<file path="config.mk">
export PLATFORM = ihp-sg13g2
export DESIGN_NAME = jkff_bank_sched
export DESIGN_NICKNAME = d
export VERILOG_FILES = /design/src/rtl/jkff_bank_sched.sv
export SDC_FILE = /design/constraint.sdc
export NUM_CORES = 1
export LEC_CHECK = 0
export BUFFER_PORTS_ARGS = -buffer_cell sg13g2_buf_1
export CAP_MARGIN = 20
export CORE_ASPECT_RATIO = 1.5
export CORE_MARGIN = 22
export CORE_UTILIZATION = 35
export CTS_CLUSTER_SIZE = 6
export DETAILED_ROUTE_END_ITERATION = 7
export MAX_ROUTING_LAYER = Metal4
export SLEW_MARGIN = 5
export SYNTH_ARGS = -nofsm -noshare
export SYNTH_HDL_FRONTEND = slang
export SYNTH_SLANG_ARGS = --single-unit
</file>
<file path="constraint.sdc">
create_clock -name clk -period 2.87 [get_ports clk]
set_input_delay 0.1435 -clock clk [delete_from_list [all_inputs] [get_ports clk]]
set_output_delay 0.1435 -clock clk [all_outputs]
set_load 0.005 [all_outputs]
</file>
<file path="src/rtl/jkff_bank_sched.sv">
`default_nettype none
// ============================================================================
// Module   : jkff_bank_sched
// Purpose  : Round-robin scheduler that grants one of four requesters access
//            to a bank of WIDTH JK flip-flops. The winner's op code and mask
//            are turned into J/K drive vectors for one APPLY cycle. An ACK
//            cycle then follows with a single-cycle done pulse.
// Ports    : clk            - clock; all state changes on the rising edge
//            clrn           - asynchronous active-low reset
//            lock [3:0]     - per-requester lock; only present when the
//                             JKFF_BANK_SCHED_LOCK_EN macro is defined
//            req  [3:0]     - per-requester level request
//            op   [7:0]     - per-requester op, [2i+1:2i]:
//                             00 hold, 01 clear, 10 set, 11 toggle
//            mask [4*W-1:0] - per-requester bit mask, slice i = [W*i +: W]
//            gnt  [3:0]     - registered one-hot grant
//            busy           - FSM not idle
//            done           - one-cycle completion pulse
//            j, k [W-1:0]   - registered J/K drive applied to the bank
//            q    [W-1:0]   - bank state
// Config   : JKFF_BANK_SCHED_LOCK_EN - adds lock input. A locked, still-
//            requesting winner is re-granted directly from ACK.
// Revision : 1.0 - initial release
// ============================================================================
module jkff_bank_sched #(
  parameter int WIDTH = 8
) (
  input  logic                 clk,
  input  logic                 clrn,
`ifdef JKFF_BANK_SCHED_LOCK_EN
  input  logic [3:0]           lock,
`endif
  input  logic [3:0]           req,
  input  logic [7:0]           op,
  input  logic [4*WIDTH-1:0]   mask,
  output logic [3:0]           gnt,
  output logic                 busy,
  output logic                 done,
  output logic [WIDTH-1:0]     j,
  output logic [WIDTH-1:0]     k,
  output logic [WIDTH-1:0]     q
);

  typedef enum logic [1:0] {
    IDLE  = 2'd0,
    APPLY = 2'd1,
    ACK   = 2'd2
  } state_t;

  state_t           state;
  logic [1:0]       ptr;       // round-robin search start
  logic [1:0]       win;       // requester currently in flight

  logic             found;
  logic [1:0]       pick;
  logic [1:0]       cand;
  logic [1:0]       src;
  logic [1:0]       sel_op;
  logic [WIDTH-1:0] sel_mask;
  logic [WIDTH-1:0] j_next;
  logic [WIDTH-1:0] k_next;
  logic             relatch;

  // Round-robin search: first requesting index at ptr, ptr+1, ... (mod 4).
  always_comb begin
    found = 1'b0;
    pick  = ptr;
    cand  = ptr;
    for (int i = 0; i < 4; i++) begin
      cand = ptr + 2'(i);
      if (!found && req[cand]) begin
        found = 1'b1;
        pick  = cand;
      end
    end
  end

  // In IDLE the fresh winner is decoded. In ACK a lock re-latch decodes
  // the requester already in flight.
  assign src = (state == ACK) ? win : pick;

  always_comb begin
    sel_op   = 2'b00;
    sel_mask = '0;
    for (int i = 0; i < 4; i++) begin
      if (src == 2'(i)) begin
        sel_op   = op[2*i +: 2];
        sel_mask = mask[WIDTH*i +: WIDTH];
      end
    end
  end

  // Op bit 1 drives J and op bit 0 drives K on every masked bit, so
  // hold/clear/set/toggle map straight onto 00/01/10/11.
  assign j_next = sel_op[1] ? sel_mask : '0;
  assign k_next = sel_op[0] ? sel_mask : '0;

`ifdef JKFF_BANK_SCHED_LOCK_EN
  assign relatch = lock[win] & req[win];
`else
  assign relatch = 1'b0;
`endif

  always_ff @(posedge clk or negedge clrn) begin
    if (!clrn) begin
      state <= IDLE;
      ptr   <= 2'd0;
      win   <= 2'd0;
      gnt   <= 4'b0000;
      done  <= 1'b0;
      j     <= '0;
      k     <= '0;
    end else begin
      case (state)
        IDLE: begin
          done <= 1'b0;
          if (found) begin
            win   <= pick;
            gnt   <= 4'b0001 << pick;
            j     <= j_next;
            k     <= k_next;
            state <= APPLY;
          end else begin
            gnt <= 4'b0000;
          end
        end
        APPLY: begin
          // The bank consumes j/k at this edge; drive returns to zero.
          j     <= '0;
          k     <= '0;
          done  <= 1'b1;
          state <= ACK;
        end
        ACK: begin
          done <= 1'b0;
          if (relatch) begin
            j     <= j_next;
            k     <= k_next;
            state <= APPLY;
          end else begin
            gnt   <= 4'b0000;
            ptr   <= win + 2'd1;
            state <= IDLE;
          end
        end
        default: begin
          state <= IDLE;
        end
      endcase
    end
  end

  assign busy = (state != IDLE);

  // JK bank: q+ = J&~q | ~K&q. When j and k are zero, every bit holds.
  always_ff @(posedge clk or negedge clrn) begin
    if (!clrn) begin
      q <= '0;
    end else begin
      q <= (j & ~q) | (~k & q);
    end
  end

endmodule
`default_nettype wire
</file>
======== Word level (Yosys, flattened, before mapping) ========
Cells that the tools add are included.
Widths: inputs -> output; s select.
operators by class
  add/subtract/negate cells ............... 4
  order comparisons ....................... 4
  eq/ne operators ......................... 6
  shift-type cells ........................ 1
  multiplexer cells ....................... 35
  bitwise logic cells ..................... 5
  reduce and logical (&&, ||, !) cells .... 15
operators with widths
  kind                 number
  $mux 8               8
  $pmux 8 s2           2
  $mux 2               9
  $and 8x8->8          2
  $not 8->8            2
  $lt 2x3->1 const B   4
  $bmux 1 s2           4
  $mux 1               8
  $or 8x8->8           1
  $pmux 4 s2           1
  $reduce_bool 2->1    4
  $eq 2x2->1 const B   3
  $add 2x1->2 const B  2
  $add 2x2->2 const B  2
  $eq 2x1->1 const B   2
  $logic_not 2->1      2
  $mux 4               1
  $pmux 2 s2           1
  $reduce_and 2->1     2
  $shl 1x2->4 const A  1
  $logic_and 1x1->1    3
  $logic_not 1->1      3
  $ne 2x2->1 const B   1
  $pmux 1 s2           1
  $reduce_or 2->1      1
word-level totals
  register bits ........................... 35
  bits of input ports ..................... 46
  output and inout port bits .............. 30

======== Depth between registers and ports, before layout ========
Gate-level depths: netlist of the first run.
  depth in word-level cells ............... 21
  depth in mapped cells ................... 8

======== Worst setup path before layout of the first run ========
Ideal clock, no wire load.
  kind .................................... reg2reg
  start ................................... register ptr[1]
  end ..................................... register j[1]
  library setup time ...................... 0.127 ns
  data arrival time ....................... 1.187 ns
  required time ........................... 2.743 ns
  path slack .............................. 1.557 ns
  stages on the path, launching flop included .. 9
  period minus slack after synthesis ...... 1.313 ns
  cell sequence ........................... dfrbpq_1 > buf_8 > mux2_2 > a221oi_1 > a21o_1 > buf_8 > mux2_1 > a221oi_1 > o21ai_1
on the way
  word-level cells in the longest chain between the ends .. 21
  elaborated cells between the ends (all ways) .. 42
RTL lines
  element                                               RTL line  RTL
  start: declaration                                    51        logic [1:0] ptr;
  start signal: assignment                              142       ptr <= win + 2'd1;
  branches (longest 21 deep; another with $add 2x1->2)  --
  end signal: assignment                                120       j <= j_next;
  end signal: assignment                                137       j <= j_next;
  end: declaration                                      39        output logic [WIDTH-1:0] j,
Parallel ways; which one is timed is not known. The select of a mux whose other input is x is not followed.
A chain may end at the register's enable or synchronous reset.

======== Worst setup path in the final report of the first run ========
  start ................................... register ptr[1]
  end ..................................... register k[2]
on the way
  word-level cells in the longest chain between the ends .. 21
  elaborated cells between the ends (all ways) .. 42
RTL lines
  element                                               RTL line  RTL
  branches (longest 21 deep; another with $add 2x1->2)  --
  end signal: assignment                                121       k <= k_next;
  end signal: assignment                                138       k <= k_next;
  end: declaration                                      40        output logic [WIDTH-1:0] k,
Parallel ways; which one is timed is not known. The select of a mux whose other input is x is not followed.

==> flow_metrics.tcl, run 1 <==
set metrics [dict create \
    status "finished clean" \
    core_um2 9393 \
    ctsHoldBuffers 0 \
    syn_nets 246 \
    yosysTopAreaCell "dfrbpq_1" \
    ios 76 \
    cp-end-kind "flop" \
    synthTopCellsByArea "dfrbpq_1 (50%), mux4_1 (10%), o21ai_1 (7.2%), inv_1 (6.7%), nand2_1 (6.4%)" \
    crit_path_start_kind "flop" \
    powerDensity_nw_per_um2 373.4 \
    synth_area_um2 3417 \
    taps 0 \
    finalSetupViolations 0 \
    yosysSeqAreaShare_pct 50.19 \
    syn_inst 200 \
    peakVddDrop_v 0.001962 \
    p_sw_share_pct 23.23 \
    syn_area_per_cell_um2 17.08 \
    areaGrowthSynthToFinish_pct 19.38 \
    drt_wl_total_mm 7.773 \
    antennaDiodeCount 0 \
    rsz0062_at_grt "no" \
    timing.rr.start "ptr[1]" \
    grt_first_pass_wirelength_mm 11.56 \
    finish.net_count 334 \
    chipWidth_um 124.7 \
    drt_first_pass_iters 4 \
    io_buffers 75 \
    cp-startpoint "ptr[1]" \
    worstMarginPinSlew_ns 0.2673 \
    ys_ff_latch 35 \
    root_buffer "buf_4" \
    fp.dieH_um 165.0 \
    grt_util_metal3_pct 7.800 \
    internal_power_mw 1.169 \
    power.leakage_nw 345.3 \
    synth_top_area_share_pct 50.19 \
    layout_common_cells "buf_1 (84), inv_1 (47), dfrbpq_1 (35), nand2_1 (30), o21ai_1 (27)" \
    drv_cap 0 \
    hold_slack_ns 0.2458 \
    vias 1594 \
    crit_type "reg -> reg" \
    clock_latency_ns 0.22 \
    critPathArrivalTime_ns 1.73 \
    final_layout_size_suffix_gt1_share_pct 4.811 \
    post_drt_wl_per_cell_um 26.71 \
    route.detailed.drc 0 \
    numCtsBuffers 9 \
    clock-skew-final_ns 0.004565 \
    cts_tree "built" \
    yosysWarnings 1 \
    cts_buffer_depth 2 \
    cp_max_fo 8 \
    htree_levels 3 \
    dp_hpwl_mm 6.546 \
    final_common_cell "buf_1" \
    period_share_pct 57.43 \
    rows 31 \
    hold_viol 0 \
    post-cts-setup-buffers 0 \
    netSwitchingPower_mw 0.3537 \
    ant_nets 0 \
    setup_tns_ns 0 \
    finalWeightedCongestion 0.7117 \
    drv_fanout 0 \
    combPwrFrac_pct 27.7 \
    grt_max_degree 9 \
    worstPathRequired_ns 2.95 \
    pwr-share-clk_pct 15.5 \
    first_global_vias 1719 \
    drv_slew 0 \
    clk_pin_slew_worst_paths_ns 0.04 \
    vias_per_cell 5.478 \
    hold_class "in -> async" \
    grt.total_usage_pct 7.481 \
    grt_overflow 0 \
    start_util_pct 36.37 \
    synthFlopType "dfrbpq_1" \
    fillers 601 \
    max_freq_mhz 606.7 \
    antenna_found_initial 0 \
    post_cts_resized 0 \
    synth_cell_type_count 28 \
    relSlewSlack_pct 89.34 \
    grt_busiest_layer "Metal2" \
    grtUsagemetal4_pct 0 \
    p_seq_share_pct 56.8 \
    die_area_um2 20570 \
    metal2_usage_pct 14.53 \
    fin_crit_ns 1.648 \
    drt_iter0_drc 73 \
    cts_sinks 35 \
]
## per-layer routing
layer | part of all wire (%) | wire (µm)
Metal5 | 0 | 0
Metal4 | 1.3 | 99
Metal3 | 42 | 3252
Metal2 | 57 | 4421
## registers in the layout, summed over array words and instances (netlist names)
signal and cells:
done 1, gnt 4, j 8, k 8, ptr 2, q 8
state 2, win 2
## cell type report
type,instances,area [µm²],area share [%]
Inverter,42,228.6,5.605
Clock inverter,5,27.22,0.6673
Clock buffer,9,130.6,3.203
Multi-Input combinational cell,116,1368,33.54
Sequential cell,35,1715,42.04
Timing Repair Buffer,84,609.6,14.95
## logic make-up (layout without fill, tap and decap cells)
logic type                after synthesis  in the layout  synth area share [%]
and+or+nand+nor                        59             59                 14.02
DFF                                    35             35                 50.19
muxes                                  17             17                 14.34
xor gates and xnor gates                1              1                0.4249
buffers and inverters                  49            140                 9.772
AOI/OAI and AO/OA                      39             39                 11.26
## worst paths after layout
path	slack, ns	depth (start not counted)	end
min in group clk	0.25	4	j[2]
min reg2reg	0.29	2	ptr[1]
max in group asynchronous	2.09	3	q[5]
min	0.25	1	gnt[0]
max	1.22	7	k[2]
max reg2reg	1.22	7	k[2]
## critical path, stage by stage (launching register included)
cell      delay [ns]
dfrbpq_1        0.18
buf_1           0.15
mux2_2          0.21
a221oi_1        0.13
a21o_1          0.21
buf_1           0.23
mux4_1          0.29
o21ai_1         0.09
## power by group through the flow
stage / combinational, mW / sequential, mW / clock (mW)
floorplan: 0.337 / 0.866 / 0
finish: 0.422 / 0.865 / 0.236
detailed placement: 0.425 / 0.874 / 0
global route: 0.458 / 0.877 / 0.264
CTS: 0.428 / 0.866 / 0.245
global placement: 0.423 / 0.869 / 0
## cell usage after synthesis, types with 3 or more instances
master / instances
nor2b_1: 6
mux4_1: 9
nor3_1: 3
a21oi_1: 5
mux2_1: 7
buf_8: 3
nand2b_1: 4
a221oi_1: 3
buf_2: 3
nor2_1: 8
dfrbpq_1: 35
inv_1: 42
nand2_1: 30
o21ai_1: 27
## metrics by stage
stage	util, %	instance area, µm²	power [mW]	setup slack, ns	instances
CTS	43.42	4079	1.539	1.221	291
finish	43.42	4079	1.523	1.222	291
global route	43.42	4079	1.598	1.119	291
detailed placement	41.74	3921	1.299	1.235	277
global placement	41.74	3921	1.292	1.302	277
floorplan	-	3417	1.203	1.557	200
Note: power is estimated with default switching activity, not from simulation.
==> run 2, diff against run 1 <==
==> constraint.sdc (replaced) <==
create_clock -name clk -period 1.66 [get_ports clk]
set_input_delay 0.083 -clock clk [delete_from_list [all_inputs] [get_ports clk]]
set_output_delay 0.083 -clock clk [all_outputs]
set_load 0.005 [all_outputs]
==> run 2 against run 1 <==
Effect of this change:
- first-iteration DRC count grew 27%
- non-clock buffer count grew 3
- clock skew grew 0.00074 ns
- core utilization grew 0.25 points
- sequential share of layout area shrank 0.24 points
- global-route usage grew 0.063 points
- via count grew 1.6%
- highest routed layer unchanged
- critical path depth shrank 1
- clock power grew 72%
- final area grew 0.58%
- critical endpoint is now k[7]
==> flow_metrics.tcl, run 2 (synthesis results as in run 1) <==
set metrics [dict create \
    status "finished clean" \
    grt_max_degree 9 \
    post_cts_resized 0 \
    antennaDiodeCount 0 \
    cts_tree "built" \
    grt_first_pass_wirelength_mm 11.64 \
    cts_sinks 35 \
    drv_fanout 0 \
    design_area_um2 4102 \
    cp-startpoint "ptr[1]" \
    fillers 615 \
    crit_path_end "k[7]" \
    hold_class "in -> async" \
    core_um2 9393 \
    drv_slew 0 \
    antenna_found_initial 0 \
    worst_slack_ns 0.1232 \
    worstMarginPinSlew_ns 0.2668 \
    fin_crit_ns 1.537 \
    chipWidth_um 124.7 \
    rrSetupSlack_ns 0.12 \
    critPathArrivalTime_ns 1.63 \
    placedCellCount 280 \
    finish.net_count 337 \
    post-cts-setup-buffers 0 \
    max_freq_mhz 650.7 \
    relSlewSlack_pct 89.36 \
    setup_tns_ns 0 \
    grt_overflow 0 \
    clock-skew-final_ns 0.005306 \
    vias_per_cell 5.507 \
    first_global_vias 1697 \
    placed_cell_area_um2 3945 \
    dp_hpwl_mm 6.597 \
    vias 1619 \
    cp_max_fo 8 \
    period_share_pct 92.58 \
    ctsHoldBuffers 0 \
    drt_iter0_drc 93 \
    post_drt_wl_per_cell_um 26.68 \
    start_util_pct 36.37 \
    numCtsBuffers 9 \
    drt_first_pass_iters 4 \
    ios 76 \
    largestRegisters "j x8, k x8, q x8" \
    timing.rr.start "ptr[1]" \
    rows 31 \
    crit_type "reg -> reg" \
    peakVddDrop_v 0.004341 \
    die_area_um2 20570 \
    crit_path_start_kind "flop" \
    worstPathRequired_ns 1.75 \
    rsz0062_at_grt "no" \
    layout_common_cells "buf_1 (86), inv_1 (47), dfrbpq_1 (35), nand2_1 (30), o21ai_1 (27)" \
    finalWeightedCongestion 0.6901 \
    taps 0 \
    powerDensity_nw_per_um2 646.2 \
    reg2regPathDepth 6 \
    drv_cap 0 \
    hold_viol 0 \
    drt_wl_total_mm 7.844 \
    final_common_cell "buf_1" \
    reg2reg_to "k[7]" \
    fp.dieH_um 165.0 \
    ant_nets 0 \
    areaGrowthSynthToFinish_pct 20.07 \
    cts_buffer_depth 2 \
    power.leakage_nw 341.3 \
    grt.total_usage_pct 7.544 \
    finalSetupViolations 0 \
    htree_levels 3 \
    preCtsSetupSlack_ns 0.1442 \
    cp-end-kind "flop" \
    clk_pin_slew_worst_paths_ns 0.04 \
    io_buffers 75 \
    final_cells 294 \
    final_layout_size_suffix_gt1_share_pct 5.102 \
    root_buffer "buf_4" \
    clock_latency_ns 0.23 \
    route.detailed.drc 0 \
]
[run 2: layout make-up]
cell class	instances	area, µm²	share of cell area (%)
clock inverters	5	27.22	0.6634
inverters	42	228.6	5.573
flip-flops and latches	35	1715	41.80
repair buffers	87	633.2	15.44
multi-input cells	116	1368	33.35
clock buffers	9	130.6	3.184
[run 2: per-stage QoR]
stage	hold slack (ns)	util [%]	power [mW]
final	0.08626	43.67	2.651
after global routing	0.07297	43.67	2.783
after CTS	0.08361	43.67	2.674
after detailed placement	0.2771	41.99	2.271
after global placement	0.2700	41.99	2.252
after floorplan	0.1800	-	2.081
[run 2: worst min-delay path by stage]
stage          start  cells after the start  endpoint  slack, ns
2_1_floorplan   clrn                      0      done       0.18
3_3_place_gp    q[4]                      1      q[4]       0.27
3_5_place_dp    q[6]                      1      q[6]       0.28
4_1_cts         clrn                      1    gnt[3]       0.08
5_1_grt         clrn                      1    gnt[3]       0.07
6_report        clrn                      1    gnt[0]       0.09
[run 2: layer usage]
| layer | wire length, µm | GRT usage [%] |
|---|---|---|
| Metal5 | 0 | - |
| Metal4 | 76 | 0 |
| Metal3 | 3227 | 7.868 |
| Metal2 | 4540 | 14.64 |
[run 2: worst max-delay path, stage by stage, from the launching register on]
cell and delay [ns]:
dfrbpq_1 0.26, nor2b_1 0.14, o21ai_1 0.13, a221oi_1 0.22, nand2b_1 0.27, mux4_1 0.30
o21ai_1 0.09
[run 2: power breakdown]
| group | switching [mW] | total (mW) | internal (mW) |
|---|---|---|---|
| Clock | 0.199 | 0.407 | 0.207 |
| Combinational | 0.326 | 0.738 | 0.413 |
| Sequential | 0.0977 | 1.51 | 1.41 |
==> run 3, diff against run 2 <==
--- a/config.mk
+++ b/config.mk
@@ -10,6 +10,7 @@
 export CORE_ASPECT_RATIO = 1.5
 export CORE_MARGIN = 22
 export CORE_UTILIZATION = 35
+export CTS_BUF_LIST = sg13g2_buf_2
 export CTS_CLUSTER_SIZE = 6
 export DETAILED_ROUTE_END_ITERATION = 7
 export MAX_ROUTING_LAYER = Metal4
==> run 3 against run 2 <==
Effect of this change:
- maximum frequency fell by 1.1%
- largest power group unchanged
- combinational power up 0.5%
- total power decreased by 3.8%
- first-iteration DRC count increased by 9.7%
- global-route usage about the same
- routed wire length grew 0.43%
- setup slack worse by 0.017 ns
- core utilization down 0.52 points
- clock power down 25%
- count of clock-buffer cells in the layout unchanged
- critical path depth did not move
- hold slack got worse by 0.025 ns
==> flow_metrics.tcl, run 3 (synthesis results as in run 1) <==
set metrics [dict create \
    worstMarginPinSlew_ns 0.2685 \
    final_common_cell "buf_1" \
    routed-wl-metal4_um 66 \
    final_layout_size_suffix_gt1_share_pct 5.102 \
    taps 0 \
    reg2reg_to "k[4]" \
    grt.total_usage_pct 7.516 \
    core_um2 9393 \
    period_share_pct 93.62 \
    drt_wl_total_mm 7.878 \
    areaGrowthSynthToFinish_pct 18.64 \
    relSlewSlack_pct 89.29 \
    numCtsBuffers 9 \
    start_util_pct 36.37 \
    fin_crit_ns 1.554 \
    rows 31 \
    ios 76 \
    drt_iter0_drc 102 \
    ant_nets 0 \
    peakVddDrop_v 0.004270 \
    drv_cap 0 \
    worstPathRequired_ns 1.77 \
    post_cts_resized 0 \
    finish.net_count 337 \
    powerDensity_nw_per_um2 628.9 \
    finalWeightedCongestion 0.6901 \
    crit_path_start_kind "flop" \
    htree_levels 3 \
    hold_class "in -> async" \
    cts_sinks 35 \
    vias 1616 \
    antennaDiodeCount 0 \
    io_buffers 75 \
    vias_per_cell 5.497 \
    crit_type "reg -> reg" \
    reg2regPathDepth 6 \
    critPathArrivalTime_ns 1.66 \
    ctsHoldBuffers 0 \
    placed_cell_area_um2 3945 \
    hold_viol 0 \
    post-cts-setup-buffers 0 \
    setup_tns_ns 0 \
    dp_hpwl_mm 6.597 \
    grt_first_pass_wirelength_mm 11.65 \
    grt_overflow 0 \
    dr_wl_metal3_mm 3.221 \
    wl_metal2_mm 4.590 \
    design_area_um2 4053 \
    die_area_um2 20570 \
    drv_slew 0 \
    cp-end-kind "flop" \
    clock-skew-final_ns 0.009086 \
    status "finished clean" \
    antenna_found_initial 0 \
    rrSetupSlack_ns 0.11 \
    crit_path_end "k[4]" \
    grt_max_degree 9 \
    largestRegisters "j x8, k x8, q x8" \
    drt_first_pass_iters 4 \
    clock_latency_ns 0.25 \
    finalSetupViolations 0 \
    clk_pin_slew_worst_paths_ns 0.06 \
    cts_buffer_depth 2 \
    first_global_vias 1696 \
    power.leakage_nw 343.1 \
    cp-startpoint "ptr[1]" \
    cp_max_fo 8 \
    cts_tree "built" \
    max_freq_mhz 643.5 \
    layout_common_cells "buf_1 (86), inv_1 (47), dfrbpq_1 (35), nand2_1 (30), o21ai_1 (27)" \
    rsz0062_at_grt "no" \
    chipWidth_um 124.7 \
    route.detailed.drc 0 \
    drv_fanout 0 \
    post_drt_wl_per_cell_um 26.80 \
    fp.dieH_um 165.0 \
    root_buffer "buf_2" \
    timing.rr.start "ptr[1]" \
]
run 3: changes by cell type in the layout (fill, tap and decap cells not counted):
| cell | change |
|---|---|
| buf_2 | +9 |
| buf_4 | -9 |
run 3: metrics by stage:
step / worst slack (ns) / util, % / total power [mW] / instances / hold slack (ns)
final: 0.1060 / 43.15 / 2.549 / 294 / 0.06137
after global routing: 0.03583 / 43.15 / 2.674 / 294 / 0.03987
after CTS: 0.1322 / 43.15 / 2.569 / 294 / 0.05618
after detailed placement: 0.1442 / 41.99 / 2.271 / 280 / 0.2771
after global placement: 0.2207 / 41.99 / 2.252 / 280 / 0.2700
after floorplan: 0.3466 / - / 2.081 / 200 / 0.1800
run 3: worst min path at each step:
stage,slack [ns],from,depth (start not counted),end
2_1_floorplan,0.18,clrn,0,done
3_3_place_gp,0.27,q[4],1,q[4]
3_5_place_dp,0.28,q[6],1,q[6]
4_1_cts,0.06,clrn,1,gnt[3]
5_1_grt,0.04,clrn,1,gnt[3]
6_report,0.06,clrn,1,gnt[0]
run 3: critical path, cell delays in order, from the launching register on:
cell	delay (ns)
dfrbpq_1	0.27
nor2b_1	0.14
o21ai_1	0.13
a221oi_1	0.23
nand2b_1	0.27
mux4_1	0.30
o21ai_1	0.08
run 3: where the power goes:
| part | switching, mW | internal (mW) |
|---|---|---|
| Clock | 0.191 | 0.115 |
| Sequential | 0.0978 | 1.40 |
| Combinational | 0.329 | 0.413 |
run 3: area by class of cell:
type | count | area (µm²)
Clock buffer | 9 | 81.65
Inverter | 42 | 228.6
Sequential cell | 35 | 1715
Timing Repair Buffer | 87 | 633.2
Fill cell | 618 | 5340
Clock inverter | 5 | 27.22
Multi-Input combinational cell | 116 | 1368
run 3: metal layers:
layer / vias up / GRT usage (%) / share of wire (%)
Metal1: 870 / - / -
Metal4: 0 / 0 / 0.84
Metal5: - / - / 0
Metal3: 19 / 7.748 / 41
Metal2: 727 / 14.71 / 58
